### src/rtl/inv_sbox_iterative.sv
// inv_sbox_iterative: multi-cycle AES inverse S-box, inverse affine then x^254 by square-and-multiply.
// STEPS exponent bits are consumed per clock; latency is 8/STEPS cycles.
module inv_sbox_iterative #(
    parameter int STEPS = 1
) (
    input  logic       clk,
    input  logic       reset_n,
    input  logic       in_valid,
    output logic       in_ready,
    input  logic [7:0] in_data,
    output logic       out_valid,
    input  logic       out_ready,
    output logic [7:0] out_data,
    output logic       busy
);
    if (STEPS != 1 && STEPS != 2 && STEPS != 4 && STEPS != 8) begin : g_bad_steps
        $error("inv_sbox_iterative: STEPS must be 1, 2, 4 or 8");
    end

    typedef enum logic [1:0] {IDLE, EXP, DONE} state_t;

    state_t     state_q, state_d;
    logic [7:0] x_q, x_d, acc_q, acc_d, out_data_q, out_data_d;
    logic [3:0] cnt_q, cnt_d;
    logic       out_valid_q, out_valid_d;
    logic [7:0] acc_step, e_rem;
    logic       load;

    function automatic logic [7:0] gf_mul(input logic [7:0] a, input logic [7:0] b);
        logic [7:0] p = 8'h00;
        logic [7:0] aa = a;
        for (int i = 0; i < 8; i++) begin
            if (b[i]) p ^= aa;
            aa = {aa[6:0], 1'b0} ^ (aa[7] ? 8'h1B : 8'h00);
        end
        return p;
    endfunction

    function automatic logic [7:0] inv_affine(input logic [7:0] y);
        return {y[6:0], y[7]} ^ {y[4:0], y[7:5]} ^ {y[1:0], y[7:2]} ^ 8'h05;
    endfunction

    assign in_ready  = (state_q == IDLE) || (state_q == DONE && out_ready);
    assign out_valid = out_valid_q;
    assign out_data  = out_data_q;
    assign busy      = state_q != IDLE;
    assign load      = in_valid && in_ready;

    always_comb begin
        acc_step    = acc_q;
        e_rem       = 8'hFE << cnt_q;
        state_d     = state_q;
        x_d         = x_q;
        acc_d       = acc_q;
        cnt_d       = cnt_q;
        out_data_d  = out_data_q;
        out_valid_d = out_valid_q;
        // remaining exponent bits of 254 are shifted to the MSB and consumed one per step
        for (int i = 0; i < STEPS; i++) begin
            acc_step = gf_mul(acc_step, acc_step);
            if (e_rem[7]) acc_step = gf_mul(acc_step, x_q);
            e_rem = e_rem << 1;
        end
        if (state_q == EXP) begin
            acc_d = acc_step;
            cnt_d = cnt_q + 4'(STEPS);
            if (cnt_d == 4'd8) begin
                out_data_d  = acc_step;
                out_valid_d = 1'b1;
                state_d     = DONE;
            end
        end else if (state_q == DONE && out_ready) begin
            out_valid_d = 1'b0;
            state_d     = IDLE;
        end
        if (load) begin
            x_d     = inv_affine(in_data);
            acc_d   = 8'h01;
            cnt_d   = 4'd0;
            state_d = EXP;
        end
    end

    always_ff @(posedge clk or negedge reset_n) begin
        if (!reset_n) begin
            state_q     <= IDLE;
            x_q         <= 8'h00;
            acc_q       <= 8'h00;
            cnt_q       <= 4'd0;
            out_data_q  <= 8'h00;
            out_valid_q <= 1'b0;
        end else begin
            state_q     <= state_d;
            x_q         <= x_d;
            acc_q       <= acc_d;
            cnt_q       <= cnt_d;
            out_data_q  <= out_data_d;
            out_valid_q <= out_valid_d;
        end
    end
endmodule

### config.mk
export PLATFORM = ihp-sg13g2
export DESIGN_NAME = inv_sbox_iterative
export DESIGN_NICKNAME = d
export VERILOG_FILES = /design/src/rtl/inv_sbox_iterative.sv
export SDC_FILE = /design/constraint.sdc
export NUM_CORES = 1
export LEC_CHECK = 0
export ABC_AREA = 1
export BUFFER_PORTS_ARGS = -buffer_cell sg13g2_buf_2
export CAP_MARGIN = 20
export CORE_MARGIN = 17
export CORE_UTILIZATION = 46
export CTS_BUF_LIST = sg13g2_buf_4
export DETAILED_ROUTE_END_ITERATION = 7
export PLACE_DENSITY = 0.66
export SYNTH_ARGS = -nofsm -noshare
export SYNTH_HDL_FRONTEND = slang
export SYNTH_SLANG_ARGS = --single-unit
### constraint.sdc
create_clock -name clk -period 7 [get_ports clk]
set_clock_uncertainty 0.2 [all_clocks]
set_input_delay 0.35 -clock clk [delete_from_list [all_inputs] [get_ports clk]]
set_output_delay 0.35 -clock clk [all_outputs]
set_load 0.01 [all_outputs]
==> results_tabular.tex, run 1 <==
\begin{tabular}{lr}
\hline
Metric & Value \\
\hline
\multicolumn{2}{l}{\textbf{Cells and area}} \\
\quad Area of all sequential standard cells & 1520 µm² \\
\quad \# fillers & 900 \\
\quad Multi-input gate area in the final layout & 4600 µm² \\
\quad Diodes inserted & 0 \\
\quad Most common cell after layout, fill and taps aside & nand2\_1 \\
\quad Relative area change from synthesis to final layout & 2.68\% \\
\quad Fraction of layout instances using a drive strength above 1 & 10.8\% \\
\quad Highest-count cells in the layout ignoring fill and taps & nand2\_1, xnor2\_1, nand3\_1 \\
\quad Final standard cell count with taps included and fillers excluded & 619 \\
\quad Fraction of the core area covered by cells at the end of the flow & 48.8\% \\
\quad Net total in the final layout & 632 \\
\multicolumn{2}{l}{\textbf{Worst setup path}} \\
\quad Sort of element at the start of the critical path & flip-flop \\
\quad CP max stage delay & 0.28 ns \\
\quad CP Max Fanout & 8 \\
\quad Most prevalent standard cell on the critical path & nand2\_1 \\
\quad Series of cell instances along the critical path & buf\_1 -> xnor2\_1 -> nand2\_1 -> nand2\_2 -> nand2\_1 -> nand3\_1 -> xor2\_1 -> nand2\_1 -> nand3\_1 -> nand2\_2 -> buf\_1 -> xnor2\_1 -> nand2\_2 -> xor2\_1 -> xnor2\_1 -> nand2b\_1 -> nand3\_1 -> nand2\_1 -> nand2\_1 \\
\quad Class of the most critical setup path & reg -> reg \\
\quad Worst Path Arrival & 2.87 ns \\
\quad Required time reported for the critical path endpoint & 6.91 ns \\
\quad Slowest cell on the critical path & xnor2\_1 \\
\quad Critical path endpoint category & flip-flop \\
\multicolumn{2}{l}{\textbf{GRT}} \\
\quad Largest net degree at the start of global routing & 9 \\
\quad Wire length of the first global-routing pass & 22.3 mm \\
\quad Number of antenna violations at the first check in global routing & 0 \\
\quad Total track usage & 7.93\% \\
\quad Global-route congestion overflow total & 0 \\
\quad Via count of the first global-routing pass & 3562 \\
\multicolumn{2}{l}{\textbf{Timing}} \\
\quad Share of the cycle needed by the critical path after routing & 42.3\% \\
\quad Max-slew headroom at the worst pin & 83.7\% \\
\quad Max frequency & 0.338 GHz \\
\quad RSZ-0062 raised after global routing & no \\
\quad Slew @ Worst Pin & 0.408 ns \\
\quad Setup violators final & 0 \\
\quad Fin. Hold Viols & 0 \\
\quad Max-slew violation count & 0 \\
\quad Max-fanout violation count & 0 \\
\quad Setup tns final & 0 ns \\
\quad Shortest period the worst path allows & 2.96 ns \\
\multicolumn{2}{l}{\textbf{Clock network}} \\
\quad Clock slew at the register clock pins of the worst setup and hold paths & 0.04 ns \\
\quad Clock Sink Count & 31 \\
\quad Insertion delay to the later sink of the worst-skew pair & 0.22 ns \\
\quad H-tree depth & 3 \\
\quad TritonCTS clock tree & done \\
\quad Root buffer cell & buf\_4 \\
\quad Hold buffer count at CTS & 0 \\
\quad Maximum count of clock buffers along a single path & 2 \\
\quad Num CTS Buffers & 9 \\
\quad Post-CTS setup buffers & 0 \\
\quad CTS resizes & 0 \\
\multicolumn{2}{l}{\textbf{Placed design}} \\
\quad HPWL after detailed placement & 11.5 mm \\
\quad Final estimated routing congestion in global placement & 0.522 \\
\quad Count of buffers from port buffering & 22 \\
\quad Post-Place Cells & 609 \\
\multicolumn{2}{l}{\textbf{Drt}} \\
\quad DRC violation count after routing & 0 \\
\quad Metal3 Routed Length & 6.15 mm \\
\quad Via count & 3711 \\
\quad Post-Route WL & 13.8 mm \\
\quad Number of DRC markers after the initial detailed-route iteration & 210 \\
\quad Wire length the detailed router placed on Metal2 & 7.37 mm \\
\quad Routed wirelength normalized by instance count & 22.3 µm \\
\quad Post-DRT Antenna Nets & 0 \\
\quad DRT Pass-1 Iters & 4 \\
\quad Metal4 wire len & 315 µm \\
\quad Detailed-route vias per instance & 6.00 \\
\multicolumn{2}{l}{\textbf{Worst hold path}} \\
\quad Worst hold path type & reg -> reg \\
\multicolumn{2}{l}{\textbf{Die}} \\
\quad Number of placed I/O pins & 23 \\
\quad Die Y-Extent & 155 µm \\
\quad DIE AREA & 24000 µm² \\
\quad Std cell rows & 31 \\
\quad Initial Utilization & 47.5\% \\
\quad Std-Cell Core Area & 14100 µm² \\
\quad Taps Inserted & 0 \\
\quad Die X & 155 µm \\
\multicolumn{2}{l}{\textbf{Yosys}} \\
\quad Distinct cell type count after synthesis & 27 \\
\quad Post-synthesis net count & 603 \\
\quad Largest cells by area after synthesis & dfrbpq\_1, nand2\_1, xnor2\_1 \\
\quad Sequential-to-total area share from yosys stat & 22.6\% \\
\quad Post-Synthesis Mean Instance Area & 11.4 µm² \\
\quad Yosys reg bits & 31 \\
\quad Post-synth top area share & 22.6\% \\
\quad Area of the mapped netlist & 6710 µm² \\
\quad Warning count from the yosys run & 1 \\
\quad Library cell with the largest summed area after synthesis & dfrbpq\_1 \\
\quad Post-synthesis instance total & 591 \\
\multicolumn{2}{l}{\textbf{Power and ir drop}} \\
\quad Power per standard cell area & 57.4 nW/µm² \\
\quad Peak supply drop & 1070 µV \\
\quad Leakage power & 473 nW \\
\multicolumn{2}{l}{\textbf{Flow run}} \\
\quad Number of maximum-capacitance constraint violations & 0 \\
\multicolumn{2}{l}{\textbf{Status}} \\
\quad Outcome & completed \\
\hline
\end{tabular}
[state kept, by name, indices dropped and copies added, names as in the netlist]
| signal | flops |
|---|---|
| x_q | 8 |
| out_data | 8 |
| acc_q | 8 |
| out_valid | 1 |
| state_q | 2 |
| cnt_q | 4 |
[kinds of logic after synthesis]
logic type / after synthesis / share of synthesized area [%]
muxes: 1 / 0.270
DFF: 31 / 22.6
xor gates and xnor gates: 96 / 20.8
and+or+nand+nor: 352 / 42.3
buffers and inverters: 74 / 8.89
AOI/OAI and AO/OA: 37 / 5.14
[synthesized netlist by cell type (all sizes together)]
cell type	instances
dfrbpq	31
o21ai	22
nand2b	13
nor2	49
a22oi	1
xnor2	72
buf	24
nor3	2
xor2	24
a21oi	12
nor2b	2
nand3	61
a21o	2
nand4	4
mux2	1
nand3b	4
nand2	217
inv	50
[final timing paths]
path / startpoint / slack, ns / cells past startpoint / end
max: acc_q[7] / 4.04 / 19 / acc_q[5]
min: out_data[2] / 0.10 / 2 / out_data[2]
max reg2reg: acc_q[7] / 4.04 / 19 / acc_q[5]
min reg2reg: out_data[2] / 0.10 / 2 / out_data[2]
max in group asynchronous: reset_n / 5.91 / 3 / x_q[7]
min in group asynchronous: reset_n / 0.34 / 2 / out_data[5]
[power breakdown]
group	internal, mW	switching [mW]
logic	0.0268	0.0343
registers	0.237	0.00665
clock network	0.0474	0.0435
[through the flow]
stage | power [mW] | hold slack (ns) | cell area, µm² | worst slack, ns
floorplan | 0.290 | 0.0702 | 6710 | 4.81
global placement | 0.306 | 0.0823 | 6760 | 4.14
detailed placement | 0.306 | 0.0893 | 6760 | 4.09
CTS | 0.395 | 0.0989 | 6890 | 4.08
global route | 0.410 | 0.114 | 6890 | 3.75
finish | 0.396 | 0.100 | 6890 | 4.04
[metal layers]
layer,part of all wire (%),vias to the layer above,track usage (%)
Metal1,-,1914,-
Metal2,53,1721,20.0
Metal3,44,76,12.5
Metal4,2.3,0,0
Metal5,0,-,0
[cell type report]
| type | instances | area share [%] |
|---|---|---|
| Inverter | 50 | 4.29 |
| Clock buffer | 9 | 1.90 |
| Timing Repair Buffer | 42 | 5.00 |
| Clock inverter | 1 | 0.0790 |
| Multi-Input combinational cell | 486 | 66.7 |
| Sequential cell | 31 | 22.0 |
[worst max-delay path: cells and delay by family (launching register included)]
| kind | cells | cell delay, ns |
|---|---|---|
| simple gates | 12 | 1.06 |
| xor+xnor | 5 | 0.88 |
| buf+inv | 2 | 0.44 |
| flops | 1 | 0.26 |
Note: power is estimated with default switching activity, not from simulation.
==> run 2, diff against run 1 <==
==> constraint.sdc (replaced) <==
create_clock -name clk -period 2.8 [get_ports clk]
set_clock_uncertainty 0.2 [all_clocks]
set_input_delay 0.14 -clock clk [delete_from_list [all_inputs] [get_ports clk]]
set_output_delay 0.14 -clock clk [all_outputs]
set_load 0.01 [all_outputs]
==> run 2 against run 1 <==
Against the previous run:
- maximum frequency increased by 13%
- highest routed layer unchanged
- combinational power increased to 2.6 times the previous value
- design area increased by 3.9%
- die area unchanged
- sequential power increased to 2.5 times the previous value
- largest cell class unchanged
- count of clock-buffer cells in the layout unchanged
- utilization increased by 1.9 points
- routed wire length increased by 2.7%
- sequential share of layout area decreased by 0.76 points
==> results_tabular.tex, run 2 (synthesis gave the netlist of run 1 again) <==
\begin{tabular}{lr}
\hline
Metric & Value \\
\hline
\multicolumn{2}{l}{\textbf{Timing}} \\
\quad RSZ-0062 raised after global routing & yes (was no) \\
\quad Max-slew headroom at the worst pin & 87.1\% (was 83.7\%) \\
\quad Share of the cycle needed by the critical path after routing & 93.4\% (was 42.3\%) \\
\quad Fin. Hold Viols & 0 (unchanged) \\
\quad Setup tns final & 0 ns (unchanged) \\
\quad Max-fanout violation count & 0 (unchanged) \\
\quad Max-slew violation count & 0 (unchanged) \\
\quad Slew @ Worst Pin & 0.324 ns (was 0.408 ns) \\
\quad Setup violators final & 0 (unchanged) \\
\quad Max frequency & 0.383 GHz (was 0.338 GHz) \\
\quad Worst Slack Setup Final & 0.186 ns (was 4.04 ns) \\
\quad Shortest period the worst path allows & 2.61 ns (was 2.96 ns) \\
\multicolumn{2}{l}{\textbf{Cells and area}} \\
\quad Highest-count cells in the layout ignoring fill and taps & nand2\_1, xnor2\_1, nand3\_1 (unchanged) \\
\quad Net total in the final layout & 656 (was 632) \\
\quad Finished Cell Area & 7160 µm² (was 6890 µm²) \\
\quad Relative area change from synthesis to final layout & 6.70\% (was 2.68\%) \\
\quad Most common cell after layout, fill and taps aside & nand2\_1 (unchanged) \\
\quad Diodes inserted & 0 (unchanged) \\
\quad Fraction of layout instances using a drive strength above 1 & 11.7\% (was 10.8\%) \\
\multicolumn{2}{l}{\textbf{Die}} \\
\quad Die Y-Extent & 155 µm (unchanged) \\
\quad Std cell rows & 31 (unchanged) \\
\quad Number of placed I/O pins & 23 (unchanged) \\
\quad Std-Cell Core Area & 14100 µm² (unchanged) \\
\quad Taps Inserted & 0 (unchanged) \\
\quad Die X & 155 µm (unchanged) \\
\quad Initial Utilization & 47.5\% (unchanged) \\
\quad DIE AREA & 24000 µm² (unchanged) \\
\multicolumn{2}{l}{\textbf{Power and ir drop}} \\
\quad Power per standard cell area & 138 nW/µm² (was 57.4 nW/µm²) \\
\quad Peak supply drop & 2690 µV (was 1070 µV) \\
\quad Leakage power & 460 nW (was 473 nW) \\
\quad Total Power Consumption & 0.987 mW (was 0.396 mW) \\
\multicolumn{2}{l}{\textbf{Drt}} \\
\quad Via count & 3810 (was 3711) \\
\quad Routed wirelength normalized by instance count & 22.1 µm (was 22.3 µm) \\
\quad Detailed-route vias per instance & 5.93 (was 6.00) \\
\quad Post-DRT Antenna Nets & 0 (unchanged) \\
\quad DRT Pass-1 Iters & 5 (was 4) \\
\quad DRC violation count after routing & 0 (unchanged) \\
\quad Number of DRC markers after the initial detailed-route iteration & 241 (was 210) \\
\quad Post-Route WL & 14.2 mm (was 13.8 mm) \\
\multicolumn{2}{l}{\textbf{Placed design}} \\
\quad Final estimated routing congestion in global placement & 0.522 (about the same) \\
\quad Post-Place Cell Area & 6810 µm² (was 6760 µm²) \\
\quad HPWL after detailed placement & 11.5 mm (about the same) \\
\quad DP Worst Slack & 0.0672 ns (was 4.09 ns) \\
\quad Count of buffers from port buffering & 22 (unchanged) \\
\multicolumn{2}{l}{\textbf{Worst hold path}} \\
\quad Source of the worst hold timing path & in\_data[3] (was out\_data[2]) \\
\quad Worst hold path type & in -> reg (was reg -> reg) \\
\quad Worst-case hold path end point & x\_q[4] (was out\_data[2]) \\
\quad Count of cells along the worst hold path & 4 (was 2) \\
\multicolumn{2}{l}{\textbf{Worst setup path}} \\
\quad R2R depth & 25 (was 19) \\
\quad Worst R2R End & acc\_q[3] (was acc\_q[5]) \\
\quad Setup slack of the worst register-to-register path & 0.19 ns (was 4.04 ns) \\
\quad Sort of element at the start of the critical path & flip-flop (unchanged) \\
\quad Worst Path Arrival & 2.51 ns (was 2.87 ns) \\
\quad CP Max Fanout & 8 (unchanged) \\
\quad Critical path endpoint category & flip-flop (unchanged) \\
\quad Launch point of the worst reg-to-reg path & acc\_q[7] (unchanged) \\
\quad Class of the most critical setup path & reg -> reg (unchanged) \\
\quad Required time reported for the critical path endpoint & 2.70 ns (was 6.91 ns) \\
\multicolumn{2}{l}{\textbf{Clock network}} \\
\quad Clock Sink Count & 31 (unchanged) \\
\quad Clock slew at the register clock pins of the worst setup and hold paths & 0.04 ns (about the same) \\
\quad TritonCTS clock tree & done (unchanged) \\
\quad Maximum count of clock buffers along a single path & 2 (unchanged) \\
\quad H-tree depth & 3 (unchanged) \\
\quad Num CTS Buffers & 9 (unchanged) \\
\quad Insertion delay to the later sink of the worst-skew pair & 0.22 ns (about the same) \\
\quad Root buffer cell & buf\_4 (unchanged) \\
\multicolumn{2}{l}{\textbf{GRT}} \\
\quad Largest net degree at the start of global routing & 9 (unchanged) \\
\quad Global-route congestion overflow total & 0 (unchanged) \\
\quad Number of antenna violations at the first check in global routing & 0 (unchanged) \\
\quad Wire length of the first global-routing pass & 22.9 mm (was 22.3 mm) \\
\quad Total track usage & 8.17\% (was 7.93\%) \\
\quad Via count of the first global-routing pass & 3730 (was 3562) \\
\multicolumn{2}{l}{\textbf{Status}} \\
\quad Outcome & completed (unchanged) \\
\multicolumn{2}{l}{\textbf{Flow run}} \\
\quad Number of maximum-capacitance constraint violations & 0 (unchanged) \\
\hline
\end{tabular}
run 2: cell types whose count changed in the layout (fill, tap and decap cells not counted), moves of 2 or more:
| cell | change |
|---|---|
| dlygate4sd3_1 | +8 |
| dfrbpq_2 | +3 |
| buf_1 | +13 |
| buf_2 | +2 |
| dfrbpq_1 | -3 |
run 2: area by class of cell:
type / instances / area [µm²]
Clock buffer: 9 / 131
Clock inverter: 1 / 5.44
Fill cell: 887 / 6960
Inverter: 50 / 298
Multi-Input combinational cell: 486 / 4600
Sequential cell: 31 / 1520
Timing Repair Buffer: 66 / 602
run 2: what timing repair did:
item                                    CTS  global route
setup buffers                             0             9
hold endpoints to repair                 13             0
hold buffers                              8             0
gates resized for setup                   0             7
endpoints found under the setup margin    0            13
run 2: worst max-delay path: stages (launching register included):
cell and delay (ns):
dfrbpq_2 0.24, buf_4 0.15, nand2_2 0.13, nand2_2 0.09, nand2_2 0.07, nand2_1 0.04, nand2_1 0.07, inv_1 0.04
nand2_1 0.06, nand3_1 0.06, nand2_1 0.13, nand2_1 0.09, nand2_1 0.09, nand2_1 0.06, nand2_1 0.11, nor2_1 0.12
nand2_1 0.08, nand2_1 0.04, nand2_1 0.05, nand2_1 0.06, nand3_1 0.15, nand2_1 0.07, nand2b_1 0.07, nand3_1 0.06
nand3_1 0.11, nand2_1 0.05
run 2: layer usage:
layer	global-route usage, %	routed length [µm]	vias to the layer above
Metal4	0.0380	492	0
Metal2	20.7	7480	1735
Metal1	-	-	1970
Metal5	0	0	-
Metal3	12.8	6240	105
run 2: report_power, final:
| group | switching (mW) | internal (mW) |
|---|---|---|
| clock network | 0.100 | 0.118 |
| logic | 0.0855 | 0.0731 |
| registers | 0.0176 | 0.592 |
run 2: worst max-delay path by stage:
stage / to / startpoint / slack, ns
after global placement: acc_q[3] / acc_q[7] / 0.08
after CTS: acc_q[6] / acc_q[7] / 0.04
after floorplan: acc_q[4] / acc_q[7] / 0.61
after detailed placement: acc_q[3] / acc_q[7] / 0.07
final: acc_q[3] / acc_q[7] / 0.19
after global routing: acc_q[6] / acc_q[5] / -0.05
run 2: stage by stage:
step	util (%)	hold WS, ns	std cells
6_report	50.7	0.0386	643
5_1_grt	50.7	0.0552	643
3_3_place_gp	48.2	0.0802	616
3_5_place_dp	48.2	0.0907	616
4_1_cts	50.1	0.0308	634
2_1_floorplan	-	0.0370	591
==> run 3, diff against run 2 <==
--- a/config.mk
+++ b/config.mk
@@ -5,14 +5,12 @@
 export SDC_FILE = /design/constraint.sdc
 export NUM_CORES = 1
 export LEC_CHECK = 0
-export ABC_AREA = 1
 export BUFFER_PORTS_ARGS = -buffer_cell sg13g2_buf_2
 export CAP_MARGIN = 20
-export CORE_MARGIN = 17
 export CORE_UTILIZATION = 46
 export CTS_BUF_LIST = sg13g2_buf_4
 export DETAILED_ROUTE_END_ITERATION = 7
-export PLACE_DENSITY = 0.66
+export PLACE_DENSITY = 0.67
 export SYNTH_ARGS = -nofsm -noshare
 export SYNTH_HDL_FRONTEND = slang
 export SYNTH_SLANG_ARGS = --single-unit
==> run 3 against run 2 <==
Against the previous run:
- flip-flop and latch count unchanged
- die area decreased by 14%
- design area decreased by 19%
- routed wire length decreased by 24%
- area after synthesis decreased by 19%
- worst hold slack improved by 0.067 ns
- critical path depth decreased by 17
- register-to-register slack improved by 0.28 ns
- critical path type unchanged
- highest routed layer unchanged
==> results_tabular.tex, run 3 <==
\begin{tabular}{lr}
\hline
Metric & Value \\
\hline
\multicolumn{2}{l}{\textbf{Worst setup path}} \\
\quad Critical path endpoint category & flip-flop (unchanged) \\
\quad Required time reported for the critical path endpoint & 2.71 ns (was 2.70 ns) \\
\quad Sort of element at the start of the critical path & flip-flop (unchanged) \\
\quad Class of the most critical setup path & reg -> reg (unchanged) \\
\quad CP Max Fanout & 8 (unchanged) \\
\quad Series of cell instances along the critical path & xor2\_1 -> xnor2\_1 -> xnor2\_1 -> nand2\_1 -> xor2\_1 -> xnor2\_1 -> xnor2\_1 -> mux2\_1 \\
\quad Most prevalent standard cell on the critical path & xnor2\_1 (was nand2\_1) \\
\quad Worst Path Arrival & 2.24 ns (was 2.51 ns) \\
\quad Slowest cell on the critical path & xor2\_1 (was dfrbpq\_2) \\
\quad CP max stage delay & 0.41 ns (was 0.24 ns) \\
\multicolumn{2}{l}{\textbf{Die}} \\
\quad Die X & 143 µm (was 155 µm) \\
\quad Std-Cell Core Area & 11400 µm² (was 14100 µm²) \\
\quad Initial Utilization & 47.3\% (was 47.5\%) \\
\quad Std cell rows & 28 (was 31) \\
\quad Taps Inserted & 0 (unchanged) \\
\quad Number of placed I/O pins & 23 (unchanged) \\
\quad DIE AREA & 20600 µm² (was 24000 µm²) \\
\quad Die Y-Extent & 143 µm (was 155 µm) \\
\multicolumn{2}{l}{\textbf{Drt}} \\
\quad Detailed-route vias per instance & 6.25 (was 5.93) \\
\quad DRC violation count after routing & 0 (unchanged) \\
\quad DRT Pass-1 Iters & 4 (was 5) \\
\quad Via count & 2749 (was 3810) \\
\quad Post-Route WL & 10.8 mm (was 14.2 mm) \\
\quad Post-DRT Antenna Nets & 0 (unchanged) \\
\quad Number of DRC markers after the initial detailed-route iteration & 200 (was 241) \\
\quad Routed wirelength normalized by instance count & 24.5 µm (was 22.1 µm) \\
\multicolumn{2}{l}{\textbf{GRT}} \\
\quad Wire length of the first global-routing pass & 17.3 mm (was 22.9 mm) \\
\quad Via count of the first global-routing pass & 2744 (was 3730) \\
\quad Largest net degree at the start of global routing & 9 (unchanged) \\
\quad Total track usage & 7.46\% (was 8.17\%) \\
\quad Number of antenna violations at the first check in global routing & 0 (unchanged) \\
\quad Global-route congestion overflow total & 0 (unchanged) \\
\multicolumn{2}{l}{\textbf{Timing}} \\
\quad Setup violators final & 0 (unchanged) \\
\quad Max-slew violation count & 0 (unchanged) \\
\quad Max-slew headroom at the worst pin & 82.3\% (was 87.1\%) \\
\quad Max frequency & 0.428 GHz (was 0.383 GHz) \\
\quad Fin. Hold Viols & 0 (unchanged) \\
\quad Max-fanout violation count & 0 (unchanged) \\
\quad Setup tns final & 0 ns (unchanged) \\
\quad Slew @ Worst Pin & 0.444 ns (was 0.324 ns) \\
\quad Share of the cycle needed by the critical path after routing & 83.4\% (was 93.4\%) \\
\quad Shortest period the worst path allows & 2.33 ns (was 2.61 ns) \\
\quad RSZ-0062 raised after global routing & no (was yes) \\
\quad Worst Slack Setup Final & 0.466 ns (was 0.186 ns) \\
\multicolumn{2}{l}{\textbf{Yosys}} \\
\quad Post-synth top area share & 28.1\% (was 22.6\%) \\
\quad Distinct cell type count after synthesis & 28 (was 27) \\
\quad Post-synthesis instance total & 401 (was 591) \\
\quad Area of the mapped netlist & 5410 µm² (was 6710 µm²) \\
\quad Warning count from the yosys run & 1 (unchanged) \\
\quad Post-Synthesis Mean Instance Area & 13.5 µm² (was 11.4 µm²) \\
\quad Leading register cell type out of synthesis & dfrbpq\_1 (unchanged) \\
\quad Largest cells by area after synthesis & dfrbpq\_1, xnor2\_1, o21ai\_1 (was dfrbpq\_1, nand2\_1, xnor2\_1) \\
\quad Library cell with the largest summed area after synthesis & dfrbpq\_1 (unchanged) \\
\quad Top-count cell post-synth & xnor2\_1 (was nand2\_1) \\
\quad Top cells by count, synth & xnor2\_1, nand2\_1, o21ai\_1 (was nand2\_1, xnor2\_1, nand3\_1) \\
\quad Post-synthesis net count & 413 (was 603) \\
\quad Yosys reg bits & 31 (unchanged) \\
\quad Sequential-to-total area share from yosys stat & 28.1\% (was 22.6\%) \\
\multicolumn{2}{l}{\textbf{Placed design}} \\
\quad Final estimated routing congestion in global placement & 0.517 (was 0.522) \\
\quad DP Worst Slack & 0.545 ns (was 0.0672 ns) \\
\quad HPWL after detailed placement & 8.25 mm (was 11.5 mm) \\
\quad Count of buffers from port buffering & 22 (unchanged) \\
\quad Post-Place Cells & 419 (was 616) \\
\multicolumn{2}{l}{\textbf{Cells and area}} \\
\quad Diodes inserted & 0 (unchanged) \\
\quad Most common cell after layout, fill and taps aside & xnor2\_1 (was nand2\_1) \\
\quad Highest-count cells in the layout ignoring fill and taps & xnor2\_1, nand2\_1, o21ai\_1 (was nand2\_1, xnor2\_1, nand3\_1) \\
\quad Fraction of layout instances using a drive strength above 1 & 7.50\% (was 11.7\%) \\
\quad Net total in the final layout & 453 (was 656) \\
\quad Final standard cell count with taps included and fillers excluded & 440 (was 643) \\
\quad \# fillers & 687 (was 887) \\
\quad Relative area change from synthesis to final layout & 7.25\% (was 6.70\%) \\
\quad Fraction of the core area covered by cells at the end of the flow & 50.7\% (about the same) \\
\multicolumn{2}{l}{\textbf{Clock network}} \\
\quad H-tree depth & 3 (unchanged) \\
\quad Root buffer cell & buf\_4 (unchanged) \\
\quad Clock Sink Count & 31 (unchanged) \\
\quad TritonCTS clock tree & done (unchanged) \\
\quad Maximum count of clock buffers along a single path & 2 (unchanged) \\
\quad Num CTS Buffers & 9 (unchanged) \\
\quad Insertion delay to the later sink of the worst-skew pair & 0.23 ns (was 0.22 ns) \\
\quad Clock slew at the register clock pins of the worst setup and hold paths & 0.04 ns (about the same) \\
\multicolumn{2}{l}{\textbf{Flow run}} \\
\quad Number of maximum-capacitance constraint violations & 0 (unchanged) \\
\multicolumn{2}{l}{\textbf{Worst hold path}} \\
\quad Worst hold path type & reg -> reg (was in -> reg) \\
\multicolumn{2}{l}{\textbf{Status}} \\
\quad Outcome & completed (unchanged) \\
\hline
\end{tabular}
-- run 3: logic make-up after synthesis --
group,synth area share (%)
AO/OA/AOI/OAI,16.6
XOR/XNOR,24.4
buffers and inverters,7.59
flip-flops,28.1
multiplexers,3.36
AND/OR/NAND/NOR,19.9
-- run 3: routing by layer --
layer	track usage [%]	wire, µm	up-vias
Metal1	-	-	1435
Metal2	19.1	5820	1259
Metal3	11.4	4670	55
Metal4	0.204	291	0
Metal5	0	0	-
-- run 3: final timing paths --
| check | startpoint | endpoint | slack (ns) | cells after the start |
|---|---|---|---|---|
| setup reg to reg | acc_q[5] | acc_q[3] | 0.47 | 8 |
| setup / recovery | acc_q[5] | acc_q[3] | 0.47 | 8 |
| max in group asynchronous | reset_n | x_q[2] | 1.59 | 4 |
| min in group asynchronous | reset_n | cnt_q[0] | 0.29 | 2 |
| hold / removal | out_data[6] | out_data[6] | 0.11 | 2 |
| hold reg to reg | out_data[6] | out_data[6] | 0.11 | 2 |
-- run 3: critical path: cells and delay by family, from the launching register on --
family	cells	cell delay, ns
and+or+nand+nor	1	0.13
DFF	1	0.26
muxes	1	0.17
xor gates and xnor gates	6	1.47
-- run 3: stage by stage --
stage | cell area, µm² | hold WS [ns]
floorplan | 5410 | 0.0370
global placement | 5480 | 0.0937
detailed placement | 5480 | 0.100
CTS | 5800 | 0.114
global route | 5800 | 0.131
finish | 5800 | 0.106
-- run 3: what timing repair did --
item                      CTS  global route
resized for setup           0             0
setup buffers               0             0
hold endpoints to repair   14             0
hold buffers               11             0
-- run 3: cell type report --
type / count / area [µm²] / share of cell area (%)
Multi-Input combinational cell: 324 / 3480 / 60.0
Sequential cell: 31 / 1520 / 26.2
Timing Repair Buffer: 65 / 611 / 10.5
Clock buffer: 9 / 131 / 2.25
Inverter: 10 / 54.4 / 0.939
Clock inverter: 1 / 5.44 / 0.0939
Power of run 3 is left out: the tool's default activity adds up to more than one toggle a clock period on the data nets, which glitch-free logic cannot reach.
